## src/rtl/lsu_pkg.sv

```systemverilog
// Shared types and helpers for the multicycle load/store unit.
//   lsu_state_e : FSM states of lsu_mc
//   LB..SD      : RISC-V load/store funct3 encodings
//   size_mask() : byte-lane mask for an access size (fu3[1:0])
package lsu_pkg;

    typedef enum logic [2:0] {
        IDLE,
        CHECK,
        BEAT0,
        BEAT1,
        RESP
    } lsu_state_e;

    localparam logic [2:0] LB  = 3'b000;
    localparam logic [2:0] LH  = 3'b001;
    localparam logic [2:0] LW  = 3'b010;
    localparam logic [2:0] LD  = 3'b011;
    localparam logic [2:0] LBU = 3'b100;
    localparam logic [2:0] LHU = 3'b101;
    localparam logic [2:0] LWU = 3'b110;
    localparam logic [2:0] SB  = 3'b000;
    localparam logic [2:0] SH  = 3'b001;
    localparam logic [2:0] SW  = 3'b010;
    localparam logic [2:0] SD  = 3'b011;

    localparam int unsigned MASK_W = 16;

    // One bit per byte touched by an access of 1/2/4/8 bytes.
    function automatic logic [MASK_W-1:0] size_mask(input logic [1:0] sz);
        logic [MASK_W-1:0] m;
        case (sz)
            2'd0:    m = 16'h0001;
            2'd1:    m = 16'h0003;
            2'd2:    m = 16'h000F;
            default: m = 16'h00FF;
        endcase
        return m;
    endfunction

endpackage

```

## src/rtl/lsu_align.sv

```systemverilog
// Combinational lane alignment for lsu_mc.
//   fu3, ofs        : access size/sign and byte offset within the word
//   wdata           : LSB-aligned store data
//   rd_lo, rd_hi    : beat0 / beat1 read data (rd_hi = 0 for single beat)
//   split_c         : access crosses a word boundary
//   be0_c, be1_c    : byte enables for beat0 / beat1
//   wd0_c, wd1_c    : lane-aligned write data for beat0 / beat1
//   ld_data_c       : extracted, sign/zero-extended load result
module lsu_align
    import lsu_pkg::*;
#(
    parameter int unsigned DATA_W = 32,
    localparam int unsigned NB    = DATA_W / 8,
    localparam int unsigned OFS_W = $clog2(NB)
) (
    input  logic [2:0]        fu3,
    input  logic [OFS_W-1:0]  ofs,
    input  logic [DATA_W-1:0] wdata,
    input  logic [DATA_W-1:0] rd_lo,
    input  logic [DATA_W-1:0] rd_hi,
    output logic              split_c,
    output logic [NB-1:0]     be0_c,
    output logic [NB-1:0]     be1_c,
    output logic [DATA_W-1:0] wd0_c,
    output logic [DATA_W-1:0] wd1_c,
    output logic [DATA_W-1:0] ld_data_c
);

    localparam int unsigned BW = 2 * NB;
    localparam int unsigned EW = OFS_W + 2;

    logic [MASK_W-1:0]   mask;
    logic [BW-1:0]       be_wide;
    logic [2*DATA_W-1:0] wd_wide;
    logic [2*DATA_W-1:0] rd_wide;
    logic [DATA_W-1:0]   raw;
    logic [DATA_W-1:0]   keep;
    logic [EW-1:0]       end_pos;
    logic                sgn;

    // Lane masks and data are shifted across a double-width window; the
    // upper half belongs to the second beat.
    always_comb begin
        mask    = size_mask(fu3[1:0]);
        end_pos = EW'(ofs) + (EW'(1) << fu3[1:0]);
        split_c = (end_pos > EW'(NB));

        be_wide = BW'(mask) << ofs;
        be0_c   = be_wide[NB-1:0];
        be1_c   = be_wide[BW-1:NB];

        wd_wide = {DATA_W'(0), wdata} << {ofs, 3'b000};
        wd0_c   = wd_wide[DATA_W-1:0];
        wd1_c   = wd_wide[2*DATA_W-1:DATA_W];
    end

    // Sign bit is the top bit of the highest byte kept by the size mask.
    always_comb begin
        rd_wide = {rd_hi, rd_lo} >> {ofs, 3'b000};
        raw     = rd_wide[DATA_W-1:0];
        keep    = '0;
        sgn     = 1'b0;
        for (int i = 0; i < int'(NB); i++) begin
            if (mask[i]) begin
                keep[8*i +: 8] = 8'hFF;
                sgn            = raw[8*i+7];
            end
        end
        ld_data_c = (raw & keep) | (~keep & {DATA_W{sgn & ~fu3[2]}});
    end

endmodule

```

## src/rtl/lsu_mc.sv

```systemverilog
// Multicycle load/store unit between the core and a req/ack data memory.
//   clk_in, rst_in                : clock, async active-low reset
//   req_valid/ready/we/fu3/addr/wdata : core request (accepted on valid&ready)
//   resp_valid/rdata/err          : one-cycle completion pulse and result
//   mem_req/we/addr/be/wdata      : memory beat request, held until mem_ack
//   mem_ack/rdata/err             : memory beat completion
module lsu_mc
    import lsu_pkg::*;
#(
    parameter int unsigned DATA_W        = 32,
    parameter int unsigned ADDR_W        = 32,
    parameter bit          MISALIGNED_EN = 1'b1,
    parameter int unsigned TIMEOUT       = 255
) (
    input  logic                 clk_in,
    input  logic                 rst_in,
    input  logic                 req_valid,
    output logic                 req_ready,
    input  logic                 req_we,
    input  logic [2:0]           req_fu3,
    input  logic [ADDR_W-1:0]    req_addr,
    input  logic [DATA_W-1:0]    req_wdata,
    output logic                 resp_valid,
    output logic [DATA_W-1:0]    resp_rdata,
    output logic                 resp_err,
    output logic                 mem_req,
    output logic                 mem_we,
    output logic [ADDR_W-1:0]    mem_addr,
    output logic [DATA_W/8-1:0]  mem_be,
    output logic [DATA_W-1:0]    mem_wdata,
    input  logic                 mem_ack,
    input  logic [DATA_W-1:0]    mem_rdata,
    input  logic                 mem_err
);

    localparam int unsigned NB    = DATA_W / 8;
    localparam int unsigned OFS_W = $clog2(NB);
    localparam int unsigned CNT_W = (TIMEOUT > 1) ? $clog2(TIMEOUT + 1) : 1;
    localparam logic [CNT_W-1:0] CNT_LAST = CNT_W'((TIMEOUT > 0) ? TIMEOUT - 1 : 0);

    lsu_state_e          state_q, state_d;
    logic                we_q, we_d;
    logic [2:0]          fu3_q, fu3_d;
    logic [ADDR_W-1:0]   addr_q, addr_d;
    logic [DATA_W-1:0]   wdata_q, wdata_d;
    logic [DATA_W-1:0]   rdata0_q, rdata0_d;
    logic [CNT_W-1:0]    cnt_q, cnt_d;

    logic                req_ready_d, resp_valid_d, resp_err_d;
    logic [DATA_W-1:0]   resp_rdata_d;
    logic                mem_req_d, mem_we_d;
    logic [ADDR_W-1:0]   mem_addr_d;
    logic [NB-1:0]       mem_be_d;
    logic [DATA_W-1:0]   mem_wdata_d;

    logic                split_c, illegal_c;
    logic [NB-1:0]       be0_c, be1_c;
    logic [DATA_W-1:0]   wd0_c, wd1_c, ld_data_c, rd_lo_c, rd_hi_c;
    logic [ADDR_W-1:0]   base_c;

    // The final beat's data comes straight from the bus so the result is
    // ready on the ack edge.
    assign rd_lo_c = (state_q == BEAT0) ? mem_rdata : rdata0_q;
    assign rd_hi_c = (state_q == BEAT1) ? mem_rdata : '0;
    assign base_c  = {addr_q[ADDR_W-1:OFS_W], OFS_W'(0)};

    assign illegal_c = (fu3_q == 3'b111)
                    || (we_q && fu3_q[2])
                    || ((DATA_W == 32) && ((fu3_q == LD) || (fu3_q == LWU)));

    lsu_align #(
        .DATA_W (DATA_W)
    ) u_align (
        .fu3       (fu3_q),
        .ofs       (addr_q[OFS_W-1:0]),
        .wdata     (wdata_q),
        .rd_lo     (rd_lo_c),
        .rd_hi     (rd_hi_c),
        .split_c   (split_c),
        .be0_c     (be0_c),
        .be1_c     (be1_c),
        .wd0_c     (wd0_c),
        .wd1_c     (wd1_c),
        .ld_data_c (ld_data_c)
    );

    // Next-state and next-output logic.
    always_comb begin
        state_d      = state_q;
        we_d         = we_q;
        fu3_d        = fu3_q;
        addr_d       = addr_q;
        wdata_d      = wdata_q;
        rdata0_d     = rdata0_q;
        cnt_d        = cnt_q;
        req_ready_d  = req_ready;
        resp_valid_d = 1'b0;
        resp_err_d   = 1'b0;
        resp_rdata_d = '0;
        mem_req_d    = mem_req;
        mem_we_d     = mem_we;
        mem_addr_d   = mem_addr;
        mem_be_d     = mem_be;
        mem_wdata_d  = mem_wdata;

        case (state_q)
            IDLE: begin
                if (req_valid && req_ready) begin
                    we_d        = req_we;
                    fu3_d       = req_fu3;
                    addr_d      = req_addr;
                    wdata_d     = req_wdata;
                    req_ready_d = 1'b0;
                    state_d     = CHECK;
                end
            end

            CHECK: begin
                if (illegal_c || (split_c && !MISALIGNED_EN)) begin
                    state_d      = RESP;
                    resp_valid_d = 1'b1;
                    resp_err_d   = 1'b1;
                end else begin
                    state_d     = BEAT0;
                    mem_req_d   = 1'b1;
                    mem_we_d    = we_q;
                    mem_addr_d  = base_c;
                    mem_be_d    = be0_c;
                    mem_wdata_d = wd0_c;
                    cnt_d       = '0;
                end
            end

            BEAT0, BEAT1: begin
                if (mem_ack) begin
                    cnt_d = '0;
                    if (mem_err) begin
                        state_d      = RESP;
                        mem_req_d    = 1'b0;
                        resp_valid_d = 1'b1;
                        resp_err_d   = 1'b1;
                    end else if ((state_q == BEAT0) && split_c) begin
                        state_d     = BEAT1;
                        rdata0_d    = mem_rdata;
                        mem_addr_d  = base_c + ADDR_W'(NB);
                        mem_be_d    = be1_c;
                        mem_wdata_d = wd1_c;
                    end else begin
                        state_d      = RESP;
                        mem_req_d    = 1'b0;
                        resp_valid_d = 1'b1;
                        resp_rdata_d = we_q ? '0 : ld_data_c;
                    end
                end else if ((TIMEOUT != 0) && (cnt_q == CNT_LAST)) begin
                    state_d      = RESP;
                    mem_req_d    = 1'b0;
                    resp_valid_d = 1'b1;
                    resp_err_d   = 1'b1;
                end else if (TIMEOUT != 0) begin
                    cnt_d = cnt_q + CNT_W'(1);
                end
            end

            RESP: begin
                state_d     = IDLE;
                req_ready_d = 1'b1;
            end

            default: begin
                state_d     = IDLE;
                req_ready_d = 1'b1;
                mem_req_d   = 1'b0;
            end
        endcase
    end

    // State, capture and output registers.
    always_ff @(posedge clk_in or negedge rst_in) begin
        if (!rst_in) begin
            state_q    <= IDLE;
            we_q       <= 1'b0;
            fu3_q      <= '0;
            addr_q     <= '0;
            wdata_q    <= '0;
            rdata0_q   <= '0;
            cnt_q      <= '0;
            req_ready  <= 1'b1;
            resp_valid <= 1'b0;
            resp_err   <= 1'b0;
            resp_rdata <= '0;
            mem_req    <= 1'b0;
            mem_we     <= 1'b0;
            mem_addr   <= '0;
            mem_be     <= '0;
            mem_wdata  <= '0;
        end else begin
            state_q    <= state_d;
            we_q       <= we_d;
            fu3_q      <= fu3_d;
            addr_q     <= addr_d;
            wdata_q    <= wdata_d;
            rdata0_q   <= rdata0_d;
            cnt_q      <= cnt_d;
            req_ready  <= req_ready_d;
            resp_valid <= resp_valid_d;
            resp_err   <= resp_err_d;
            resp_rdata <= resp_rdata_d;
            mem_req    <= mem_req_d;
            mem_we     <= mem_we_d;
            mem_addr   <= mem_addr_d;
            mem_be     <= mem_be_d;
            mem_wdata  <= mem_wdata_d;
        end
    end

endmodule

```

## config.mk

```make
export PLATFORM = ihp-sg13g2
export DESIGN_NAME = lsu_mc
export DESIGN_NICKNAME = d
export VERILOG_FILES = /design/src/rtl/lsu_pkg.sv /design/src/rtl/lsu_align.sv /design/src/rtl/lsu_mc.sv
export SDC_FILE = /design/constraint.sdc
export NUM_CORES = 1
export LEC_CHECK = 0
export BUFFER_PORTS_ARGS = -buffer_cell sg13g2_buf_4
export CAP_MARGIN = 20
export CORE_MARGIN = 20
export CORE_UTILIZATION = 50
export DETAILED_ROUTE_END_ITERATION = 8
export GPL_ROUTABILITY_DRIVEN = 0
export PLACE_DENSITY = 0.74
export SLEW_MARGIN = 20
export SYNTH_ARGS = -nofsm -noshare
export SYNTH_HDL_FRONTEND = slang
export SYNTH_SLANG_ARGS = --single-unit
```

## constraint.sdc

```tcl
create_clock -name clk_in -period 2.8 [get_ports clk_in]
set_input_delay 0 -clock clk_in [delete_from_list [all_inputs] [get_ports clk_in]]
set_output_delay 0 -clock clk_in [all_outputs]
set_load 0.02 [all_outputs]
```

==> results.md, run 1 <==
- The flow ran to the end, and the final reports show no timing, DRC or antenna violations.
- The worst hold path begins at mem_err.
- For this run, the number of Yosys warnings is 1.
- Overall power consumption after layout is estimated at roughly 14 mW.
- The critical path capture point type is a flip-flop.
- The remaining global-route overflow is 0.
- The count of unique library cells instantiated by Yosys is 34.
- The first-pass GRT wire length is 67.7 mm.
- After the flow finishes, the layout carries non-filler instances totaling 1386.
- For this run, the total global-route usage over all layers was measured as between 10 and 15%.
- The largest driver fanout on the critical path is 8.
- Including well taps, the total number of placed cells is 1251.
- The clock drives 214 sinks.
- For this configuration, the core starts out at a cell density of 50.9%.
- The setup path with the least slack is of type reg -> reg.
- The routed wire length is 44.9 mm.
- Across the routed clock network, the largest skew measured is 0.00737 ns.
- In this run the deepest clock path goes through 3 buffers.
- In this run the mean area of a mapped cell was 20.1 µm².
- The number of levels in the clock H-tree is 2.
- The number of antenna diodes in the final layout is 0.
- The flop and latch count out of synthesis is roughly 210.
- The number of top-level pins is 210.
- The start of the worst register-to-register path is addr_q[1].
- After detailed routing, the average wire length per cell comes to 32.4 µm.
- TritonCTS created 32 clock buffers.
- The setup-violating endpoint count in the final report is 0.
- The most critical setup path has its startpoint at addr_q[1].
- The number of global-route vias before repair is about 9000.
- The fraction of layout instances using a drive strength above 1 is between 10% and 20%.
- The height of the die is around 240 µm.
- The power per unit of standard cell area is 518 nW/µm².
- The number of iterations in the first detailed-routing pass is 4.
- The number of max-cap violations is 0.
- The TritonCTS clock tree is done.
- In this run the tightest slew margin relative to its limit is a little over 80%.
- The cell sitting at the root of the clock tree is a sg13g2_buf_8.
- Across all register-to-register paths, the minimum setup slack is roughly 0.73 ns.
- In this run the remaining antenna-violating nets after routing total 0.
- STA puts the critical path data required time at 2.94 ns.
- The final count of hold timing violations came to 0.
- Entering global routing, the biggest net connects 9 pins.
- The minimum period implied by the final worst setup slack is 2.07 ns.
- The gate count after technology mapping is 996.
- The number of pins with negative max-slew slack in the final report is 0.
- After clock tree synthesis, the clock-pin slew on the worst setup and hold paths is ~0.030 ns.
- Sequential elements use 52.4% of the synthesized area.
- The detailed router placed 8961 vias in this run.
- In this run the cell area of the synthesized design comes to around 20000 µm².
- The floorplan has 52 rows.
- After the last flow step, the layout net total stands at 1491.
- The number of input and output port buffers inserted is 207.
- Derived from the worst setup path, the maximum achievable clock frequency is 482 MHz.
- Clock latency on the worst-skew pair, taken at its later pin, is 0.30 ns.
- The detailed-route vias per instance is 6.47.
- After legalization and detailed placement, the total HPWL measured 34.0 mm.
- The die footprint is around 58000 µm².
- The number of antenna violations at the first check in global routing is 0.
- STA classifies the critical path startpoint as a flip-flop.
- VDD sags by at most 14200 µV.
- In the finished design, the share of the clock period the worst path needs comes to 74.0%.
- The max-fanout violation count is 0.
- In this run the worst hold path is classified as in -> reg.
- Tap insertion was completed with 0 tapcells.
- The area growth from synthesis to layout is 30.7%.
- The width of the chip is 240 µm.
- In this run the standard cell core region covers roughly 40000 µm².
- The leakage power of the design is 1060 nW.
- For the pin with the worst max-slew slack, the measured transition is about 0.45 ns.
- The first routing iteration left 510 violations.
- Summed over all failing endpoints, the final setup total negative slack is 0 ns.
- The critical path arrival is ~2.2 ns.
- The residual DRC count is 0.
- Setup repair after global routing left no endpoint under its margin.
-- timing repair --
item / CTS / global route
gates resized for setup: 0 / 0
setup buffers: 0 / 0
setup endpoints to repair: 0 / 0
endpoints found under the hold margin: 102 / 0
hold buffers: 101 / 0
-- layer usage --
metal	vias up	global-route usage (%)	wire length, µm
Metal3	243	15.4	19500
Metal4	2	0	1360
Metal2	4184	26.0	24100
Metal5	-	0	3
Metal1	4532	-	-
-- synthesized netlist by cell type, drive strengths merged --
cell type / number / area (µm²)
a21o: 11 / 140
a21oi: 50 / 464
a221oi: 1 / 14.5
a22oi: 56 / 608
and2: 12 / 109
and3: 2 / 25.4
and4: 5 / 72.6
buf: 84 / 869
dfrbpq: 214 / 10500
inv: 14 / 76.2
mux2: 163 / 2960
mux4: 22 / 838
nand2: 83 / 602
nand2b: 20 / 181
nand3: 34 / 308
nand3b: 1 / 12.7
nand4: 10 / 109
nor2: 57 / 421
nor2b: 4 / 36.3
nor3: 10 / 120
nor4: 6 / 87.1
o21ai: 83 / 753
or2: 14 / 127
or4: 2 / 29.0
tielo: 1 / 7.26
xnor2: 12 / 174
xor2: 25 / 363
-- state kept, by name, indices dropped and copies added, names as in the netlist, 3 cells and up --
signal,flops
mem_be,4
fu3_q,3
mem_addr,30
addr_q,32
state_q,3
resp_rdata,32
rdata0_q,32
cnt_q,8
wdata_q,32
mem_wdata,32
-- power by group --
| group | switching [mW] | internal (mW) |
|---|---|---|
| Combinational | 2.19 | 2.45 |
| Clock | 0.839 | 1.58 |
| Sequential | 0.662 | 5.82 |
-- final timing paths --
path / to / cells past startpoint
worst min-delay path: resp_err / 4
worst min register to register: mem_addr[22] / 2
max in group asynchronous: rdata0_q[12] / 6
worst max register to register: mem_addr[20] / 10
min in group asynchronous: addr_q[28] / 2
worst max-delay path: mem_addr[20] / 10
-- layout make-up --
cell class                 count  area, µm²
fill                        1758      13100
inverter                      14       76.2
tie                            2       14.5
timing repair buffer         439       5600
sequential                   214      10500
clock inverter                 1       7.26
multi-input combinational    683       8550
clock buffer                  33       1390
-- kinds of logic after synthesis --
family | synth area share (%)
buffers and inverters | 4.73
and+or+nand+nor | 11.2
other | 0.0363
xor gates and xnor gates | 2.69
AOI/OAI and AO/OA | 9.90
DFF | 52.4
muxes | 19.0
-- cells in the final DEF, fill, tap and decap left out, types with 6 or more instances in the layout --
cell type | netlist | routed
sg13g2_dfrbpq_1 | 214 | 214
sg13g2_buf_4 | 19 | 207
sg13g2_mux2_1 | 163 | 163
sg13g2_buf_1 | 30 | 131
sg13g2_dlygate4sd3_1 | 0 | 101
sg13g2_o21ai_1 | 83 | 83
sg13g2_nand2_1 | 83 | 83
sg13g2_a22oi_1 | 56 | 56
sg13g2_nor2_1 | 55 | 55
sg13g2_a21oi_1 | 48 | 48
sg13g2_nand3_1 | 34 | 34
sg13g2_buf_16 | 0 | 28
sg13g2_xor2_1 | 25 | 25
sg13g2_mux4_1 | 22 | 22
sg13g2_nand2b_1 | 20 | 20
sg13g2_inv_1 | 14 | 14
sg13g2_or2_1 | 14 | 14
sg13g2_and2_1 | 12 | 12
sg13g2_xnor2_1 | 12 | 12
sg13g2_a21o_1 | 11 | 11
sg13g2_nand4_1 | 10 | 10
sg13g2_nor3_1 | 6 | 6
-- through the flow --
step	hold WS [ns]	util, %	setup WS [ns]	cell area [µm²]
finish	0.0378	66.6	0.727	26100
global route	0.0299	66.6	0.539	26100
CTS	0.0138	66.6	0.795	26100
detailed placement	0.195	58.8	0.797	23100
global placement	0.195	58.8	0.908	23100
floorplan	0.0970	-	1.49	20000
-- critical path: stages, from the launching register on --
cell	delay, ns
sg13g2_dfrbpq_1	0.23
sg13g2_buf_1	0.17
sg13g2_or2_1	0.16
sg13g2_a22oi_1	0.22
sg13g2_nor4_2	0.12
sg13g2_nor2_1	0.22
sg13g2_buf_1	0.24
sg13g2_buf_1	0.19
sg13g2_buf_1	0.17
sg13g2_nand2_1	0.10
sg13g2_o21ai_1	0.08
Power figures use the tool's default switching activity.
==> run 2, diff against run 1 <==
==> constraint.sdc (replaced) <==
create_clock -name clk_in -period 2.15 [get_ports clk_in]
set_input_delay 0 -clock clk_in [delete_from_list [all_inputs] [get_ports clk_in]]
set_output_delay 0 -clock clk_in [all_outputs]
set_load 0.02 [all_outputs]
==> run 2 against run 1 <==
- sequential share of layout area fell by 0.21 points
- fmax rose by 4.4%
- cell count rose by 0.65%
- non-clock buffer count rose by 9
- sequential power rose by 30%
- via count rose by 0.66%
- power rose by 31%
- combinational power rose by 31%
- wire length rose by 2.1%
- setup slack got worse by 0.56 ns
- critical path type unchanged
==> results.md, run 2 (synthesized netlist as in run 1, its figures left out) <==
- The leading cell type in the layout, fill and taps excluded was sg13g2_dfrbpq_1 (unchanged).
- The critical path capture point type is a flip-flop (unchanged).
- The minimum period implied by the final worst setup slack is 1.99 ns (was 2.07 ns).
- The max-fanout violation count was 0 (unchanged).
- The routed length on Metal2 is 24.4 mm (was 24.1 mm).
- The count of inserted tapcells is 0 (unchanged).
- The placed wire-length estimate after detailed placement was 34.6 mm (was 34.0 mm).
- The startpoint class of the critical path is a flip-flop (unchanged).
- The post-route setup TNS was 0 ns (unchanged).
- The clock transition at the registers of the reported paths is 0.03 ns (about the same).
- The length of routed Metal3 wiring is 19.5 mm (about the same).
- The slack of the worst reg-to-reg path was 0.16 ns (was 0.73 ns).
- The post-CTS setup repair buffer count is 0 (unchanged).
- The number of top-level pins was 210 (unchanged).
- The non-filler instance count after layout is 1395 (was 1386).
- The type of the tightest min-delay check is in -> reg (unchanged).
- The launch point of the worst path is state_q[1] (was addr_q[1]).
- The number of pins with negative max-slew slack in the final report came to 0 (unchanged).
- The initial cell density of the core is 50.9% (unchanged).
- The die footprint is 57600 µm² (unchanged).
- The CTS sink count is 214 (unchanged).
- The data required time at the worst endpoint is 2.32 ns (was 2.94 ns).
- The average wire per cell in the routed design came to 32.9 µm (was 32.4 µm).
- The critical path arrival is 2.15 ns (was 2.22 ns).
- The transition time of the tightest slew-check pin is 0.491 ns (was 0.453 ns).
- The startpoint-to-endpoint class of the critical path is reg -> reg (unchanged).
- The number of cells in the design after placement is 1257 (was 1251).
- The pre-CTS worst setup slack is 0.263 ns (was 0.797 ns).
- The fraction of layout instances using a drive strength above 1 was 18.4% (was 18.1%).
- The number of iterations in the first detailed-routing pass came to 4 (unchanged).
- The length of routed Metal4 wiring is 1.93 mm (was 1.36 mm).
- The remaining antenna violation count after routing is 0 (unchanged).
- The capturing instance or port of the critical path is resp_rdata[21] (was mem_addr[20]).
- The clock tree root driver cell is sg13g2_buf_8 (unchanged).
- The pin count of the biggest net entering global routing is 9 (unchanged).
- The number of buffers created by CTS is 32 (unchanged).
- The core outline area is 39200 µm² (unchanged).
- The height of the die was 240 µm (unchanged).
- The largest driver fanout on the critical path is 8 (unchanged).
- The power per unit of standard cell area is 675 nW/µm² (was 518 nW/µm²).
- The total design power is 17.7 mW (was 13.5 mW).
- The number of max-cap violations is 0 (unchanged).
- The width of the chip is 240 µm (unchanged).
- Commonest cells after routing, fill and taps aside: sg13g2_dfrbpq_1 (214), sg13g2_buf_4 (208), sg13g2_mux2_1 (163) (was sg13g2_dfrbpq_1 (214), sg13g2_buf_4 (207), sg13g2_mux2_1 (163)).
- The worst slew margin relative to its limit is 80.4% (was 81.9%).
- The number of antenna diodes is 0 (unchanged).
- The detailed-route vias per instance is 6.47 (about the same).
- The remaining global-route overflow is 0 (unchanged).
- The detailed router's first-iteration violation count came to 572 (was 510).
- The TritonCTS clock tree is done (unchanged).
- The first-pass GRT wire length is 68.7 mm (was 67.7 mm).
- The total number of vias is 9020 (was 8961).
- The number of input and output port buffers inserted is 207 (unchanged).
- The leakage power of the design came to 1060 nW (about the same).
- Setup repair after global routing missed its margin: no (unchanged).
- The area added between synthesis and finish is 31.4% (was 30.7%).
- The post-route fraction of the period consumed by the critical path is 92.4% (was 74.0%).
- The post-route worst setup slack is 0.164 ns (was 0.727 ns).
- The worst clock skew is 0.0117 ns (was 0.00737 ns).
- The logic depth of the worst register-to-register path was 9 (was 10).
- The number of global-route vias before repair was 9224 (was 9146).
- The routed wire length is 45.8 mm (was 44.9 mm).
- The worst ir drop on vdd is 10200 µV (was 14200 µV).
- The final count of hold timing violations is 0 (unchanged).
- The setup-violating endpoint count in the final report is 0 (unchanged).
- The net count reported at finish is 1500 (was 1491).
- The number of antenna violations at the first check in global routing was 0 (unchanged).
- The total global-route track usage is 10.2% (was 10.1%).
- Outcome: finished, final reports clean (unchanged).
- The worst-case clock buffer depth came to 3 (unchanged).
- The number of placement rows is 52 (unchanged).
- The maximum clock frequency came to 503 MHz (was 482 MHz).
- The capturing point of the worst reg2reg path is resp_rdata[21] (was mem_addr[20]).
- The start of the worst register-to-register path is state_q[1] (was addr_q[1]).
- The clock network latency to the later pin of the worst-skew pair is 0.31 ns (was 0.30 ns).
- The residual DRC count is 0 (unchanged).
- The number of levels in the clock H-tree is 2 (unchanged).
## run 2: cell types whose count changed in the layout (fill, tap and decap cells not counted), sizes merged
| cell | before | now |
|---|---|---|
| dlygate4sd3 | 101 | 104 |
| buf | 371 | 377 |
## run 2: worst min-delay path by stage
| stage | to | cells past startpoint | startpoint |
|---|---|---|---|
| final | resp_valid | 4 | mem_ack |
| after global routing | resp_valid | 4 | mem_ack |
| after CTS | resp_valid | 4 | mem_ack |
| after detailed placement | wdata_q[9] | 2 | req_wdata[9] |
| after global placement | wdata_q[8] | 2 | req_wdata[8] |
| after floorplan | addr_q[0] | 0 | rst_in |
## run 2: where the power goes
part | total (mW) | internal, mW | switching [mW]
logic | 6.10 | 3.22 | 2.88
clock network | 3.17 | 2.05 | 1.11
registers | 8.45 | 7.58 | 0.878
## run 2: routing by layer
layer / vias up / part of all wire, % / GRT usage (%)
Metal5: - / 0 / 0
Metal4: 0 / 4.2 / 0.520
Metal3: 256 / 43 / 15.3
Metal2: 4219 / 53 / 26.5
Metal1: 4545 / - / -
## run 2: per-stage QoR
stage	util [%]	hold WS, ns	cell area (µm²)
2_1_floorplan	-	0.0970	20000
6_report	66.9	0.0674	26300
5_1_grt	66.9	0.0521	26300
4_1_cts	66.9	0.0406	26300
3_3_place_gp	59.0	0.195	23200
3_5_place_dp	59.0	0.195	23200
## run 2: layout make-up
class | count | area (µm²)
Clock buffer | 33 | 1390
Timing Repair Buffer | 448 | 5740
Multi-Input combinational cell | 683 | 8550
Clock inverter | 1 | 7.26
Sequential cell | 214 | 10500
Tie cell | 2 | 14.5
Inverter | 14 | 76.2
Fill cell | 1727 | 13000
## run 2: critical path: stages, from the launching register on
cell	delay (ns)
sg13g2_dfrbpq_1	0.22
sg13g2_nand2b_1	0.22
sg13g2_buf_1	0.20
sg13g2_buf_1	0.18
sg13g2_nor3_1	0.26
sg13g2_o21ai_1	0.17
sg13g2_nor4_1	0.20
sg13g2_a21oi_2	0.17
sg13g2_buf_1	0.17
sg13g2_o21ai_1	0.06
## run 2: repair_timing
| action | CTS | global route |
|---|---|---|
| endpoints found under the hold margin | 103 | 0 |
| resized for setup | 0 | 0 |
| hold buffers | 104 | 0 |
==> run 3, diff against run 2 <==
--- a/config.mk
+++ b/config.mk
@@ -9,6 +9,7 @@
 export CAP_MARGIN = 20
 export CORE_MARGIN = 20
 export CORE_UTILIZATION = 50
+export CTS_BUF_LIST = sg13g2_buf_16
 export DETAILED_ROUTE_END_ITERATION = 8
 export GPL_ROUTABILITY_DRIVEN = 0
 export PLACE_DENSITY = 0.74
==> run 3 against run 2 <==
- hold slack got worse by 0.026 ns
- wire length fell by 0.24%
- power rose by 1.2%
- combinational power barely moved
- highest routed layer unchanged
==> results.md, run 3 (synthesized netlist as in run 1, its figures left out) <==
- The largest driver fanout on the critical path came to 8 (unchanged).
- The worst-case hold slack was 0.0419 ns (was 0.0674 ns).
- The final count of hold timing violations came to 0 (unchanged).
- The detailed-route vias per instance came to 6.49 (was 6.47).
- Commonest cells after routing, fill and taps aside: sg13g2_dfrbpq_1 (214), sg13g2_buf_4 (208), sg13g2_mux2_1 (163) (unchanged).
- The length of routed Metal3 wiring was 19.6 mm (was 19.5 mm).
- The area after detailed placement is 23200 µm² (unchanged).
- The switching power share of the total came to 27.3% (was 27.5%).
- Outcome: finished, final reports clean (unchanged).
- The remaining global-route overflow is 0 (unchanged).
- The routed wire length is 45.7 mm (was 45.8 mm).
- The placed wire-length estimate after detailed placement is 34.6 mm (unchanged).
- The width of the chip is 240 µm (unchanged).
- The worst clock skew came to 0.00729 ns (was 0.0117 ns).
- The net count reported at finish is 1496 (was 1500).
- The internal power summed over all cells is 13.0 mW (was 12.9 mW).
- The height of the die is 240 µm (unchanged).
- The CTS sink count is 214 (unchanged).
- The die footprint is 57600 µm² (unchanged).
- Setup repair after global routing missed its margin: no (unchanged).
- The combinational share of power is 34.0% (was 34.4%).
- The startpoint-to-endpoint class of the critical path is reg -> reg (unchanged).
- The post-route setup TNS was 0 ns (unchanged).
- The sequential cell fraction of total power is 47.2% (was 47.7%).
- The final design area excluding fillers came to 26300 µm² (about the same).
- The number of antenna violations at the first check in global routing is 0 (unchanged).
- The number of placement rows is 52 (unchanged).
- The number of input and output port buffers inserted was 207 (unchanged).
- The residual DRC count is 0 (unchanged).
- The initial cell density of the core is 50.9% (unchanged).
- The pin count of the biggest net entering global routing is 9 (unchanged).
- The worst ir drop on vdd was 9590 µV (was 10200 µV).
- The total global-route track usage came to 10.2% (about the same).
- The data required time at the worst endpoint was 2.26 ns (was 2.32 ns).
- The clock network latency to the later pin of the worst-skew pair is 0.25 ns (was 0.31 ns).
- The total design power came to 17.9 mW (was 17.7 mW).
- The remaining antenna violation count after routing is 0 (unchanged).
- The number of buffers created by CTS is 32 (unchanged).
- The clock network power share was 18.8% (was 17.9%).
- The max-fanout violation count is 0 (unchanged).
- The type of the tightest min-delay check is in -> reg (unchanged).
- The count of inserted tapcells came to 0 (unchanged).
- The number of iterations in the first detailed-routing pass came to 5 (was 4).
- The post-cts sizing count is 0 (unchanged).
- The transition time of the tightest slew-check pin was 0.484 ns (was 0.491 ns).
- The first-pass GRT wire length is 68.3 mm (was 68.7 mm).
- The area added between synthesis and finish is 31.6% (was 31.4%).
- The critical path arrival was 2.09 ns (was 2.15 ns).
- The fraction of layout instances using a drive strength above 1 came to 18.4% (about the same).
- The switching power of the nets is 4.90 mW (was 4.87 mW).
- The average wire per cell in the routed design was 32.9 µm (about the same).
- The total number of vias is 9027 (was 9020).
- The routed length on Metal2 is 24.4 mm (about the same).
- The detailed router's first-iteration violation count is 546 (was 572).
- The number of max-cap violations was 0 (unchanged).
- The worst slew margin relative to its limit was 80.7% (was 80.4%).
- The post-route fraction of the period consumed by the critical path is 91.9% (was 92.4%).
- The number of top-level pins is 210 (unchanged).
- The length of routed Metal4 wiring is 1.76 mm (was 1.93 mm).
- The worst-case clock buffer depth is 3 (unchanged).
- The number of levels in the clock H-tree came to 2 (unchanged).
- The leading cell type in the layout, fill and taps excluded is sg13g2_dfrbpq_1 (unchanged).
- The leakage power of the design is 1060 nW (about the same).
- The clock transition at the registers of the reported paths was 0.02 ns (was 0.03 ns).
- The setup-violating endpoint count in the final report is 0 (unchanged).
- The startpoint class of the critical path is a flip-flop (unchanged).
- The utilization after layout is 67.0% (was 66.9%).
- The number of global-route vias before repair is 9218 (was 9224).
- The maximum clock frequency was 506 MHz (was 503 MHz).
- The critical path capture point type is a flip-flop (unchanged).
- The power per unit of standard cell area was 682 nW/µm² (was 675 nW/µm²).
- The minimum period implied by the final worst setup slack is 1.98 ns (was 1.99 ns).
- The number of antenna diodes came to 0 (unchanged).
- The core outline area is 39200 µm² (unchanged).
- The clock tree root driver cell is sg13g2_buf_16 (was sg13g2_buf_8).
- The TritonCTS clock tree is done (unchanged).
- The number of pins with negative max-slew slack in the final report is 0 (unchanged).
[run 3: per-stage QoR]
step,cells,worst slack [ns]
after detailed placement,1257,0.263
final,1391,0.174
after floorplan,997,0.840
after global routing,1391,0.0254
after global placement,1257,0.378
after CTS,1391,0.219
[run 3: path summary, 6_finish.rpt]
check                             startpoint              to  slack (ns)  depth (start not counted)
worst min register to register  mem_addr[24]    mem_addr[24]        0.28                          2
min in group asynchronous             rst_in     wdata_q[23]        0.05                          2
worst min-delay path               req_valid      state_q[0]        0.04                          3
worst max register to register    state_q[1]  resp_rdata[21]        0.17                          9
max in group asynchronous             rst_in     rdata0_q[3]        1.39                          4
worst max-delay path              state_q[1]  resp_rdata[21]        0.17                          9
[run 3: worst max-delay path: stages, from the launching register on]
cell             delay [ns]
sg13g2_dfrbpq_1        0.22
sg13g2_nand2b_1        0.22
sg13g2_buf_1           0.19
sg13g2_buf_1           0.18
sg13g2_nor3_1          0.26
sg13g2_o21ai_1         0.17
sg13g2_nor4_1          0.20
sg13g2_a21oi_2         0.17
sg13g2_buf_1           0.17
sg13g2_o21ai_1         0.06
[run 3: final cells by class]
type,count,area (µm²)
Clock inverter,1,7.26
Sequential cell,214,10500
Multi-Input combinational cell,683,8550
Clock buffer,33,1500
Timing Repair Buffer,444,5680
Tie cell,2,14.5
Inverter,14,76.2
Fill cell,1724,12900
[run 3: power by group through the flow]
stage | clock (mW) | sequential [mW] | combinational, mW
2_1_floorplan | 0 | 8.46 | 4.01
3_5_place_dp | 0 | 8.48 | 5.90
6_report | 3.37 | 8.46 | 6.10
5_1_grt | 3.53 | 8.61 | 6.58
3_3_place_gp | 0 | 8.45 | 5.78
4_1_cts | 3.39 | 8.45 | 6.05
[run 3: per-layer routing]
layer | global-route usage [%] | up-vias | share of wire [%]
Metal1 | - | 4542 | -
Metal2 | 26.1 | 4246 | 53
Metal3 | 15.3 | 239 | 43
Metal4 | 0.588 | 0 | 3.8
Metal5 | 0 | - | 0
[run 3: what timing repair did]
action                                 in CTS  in global routing
setup buffers                               0                  0
hold buffers                              100                  0
endpoints found under the hold margin     100                  0
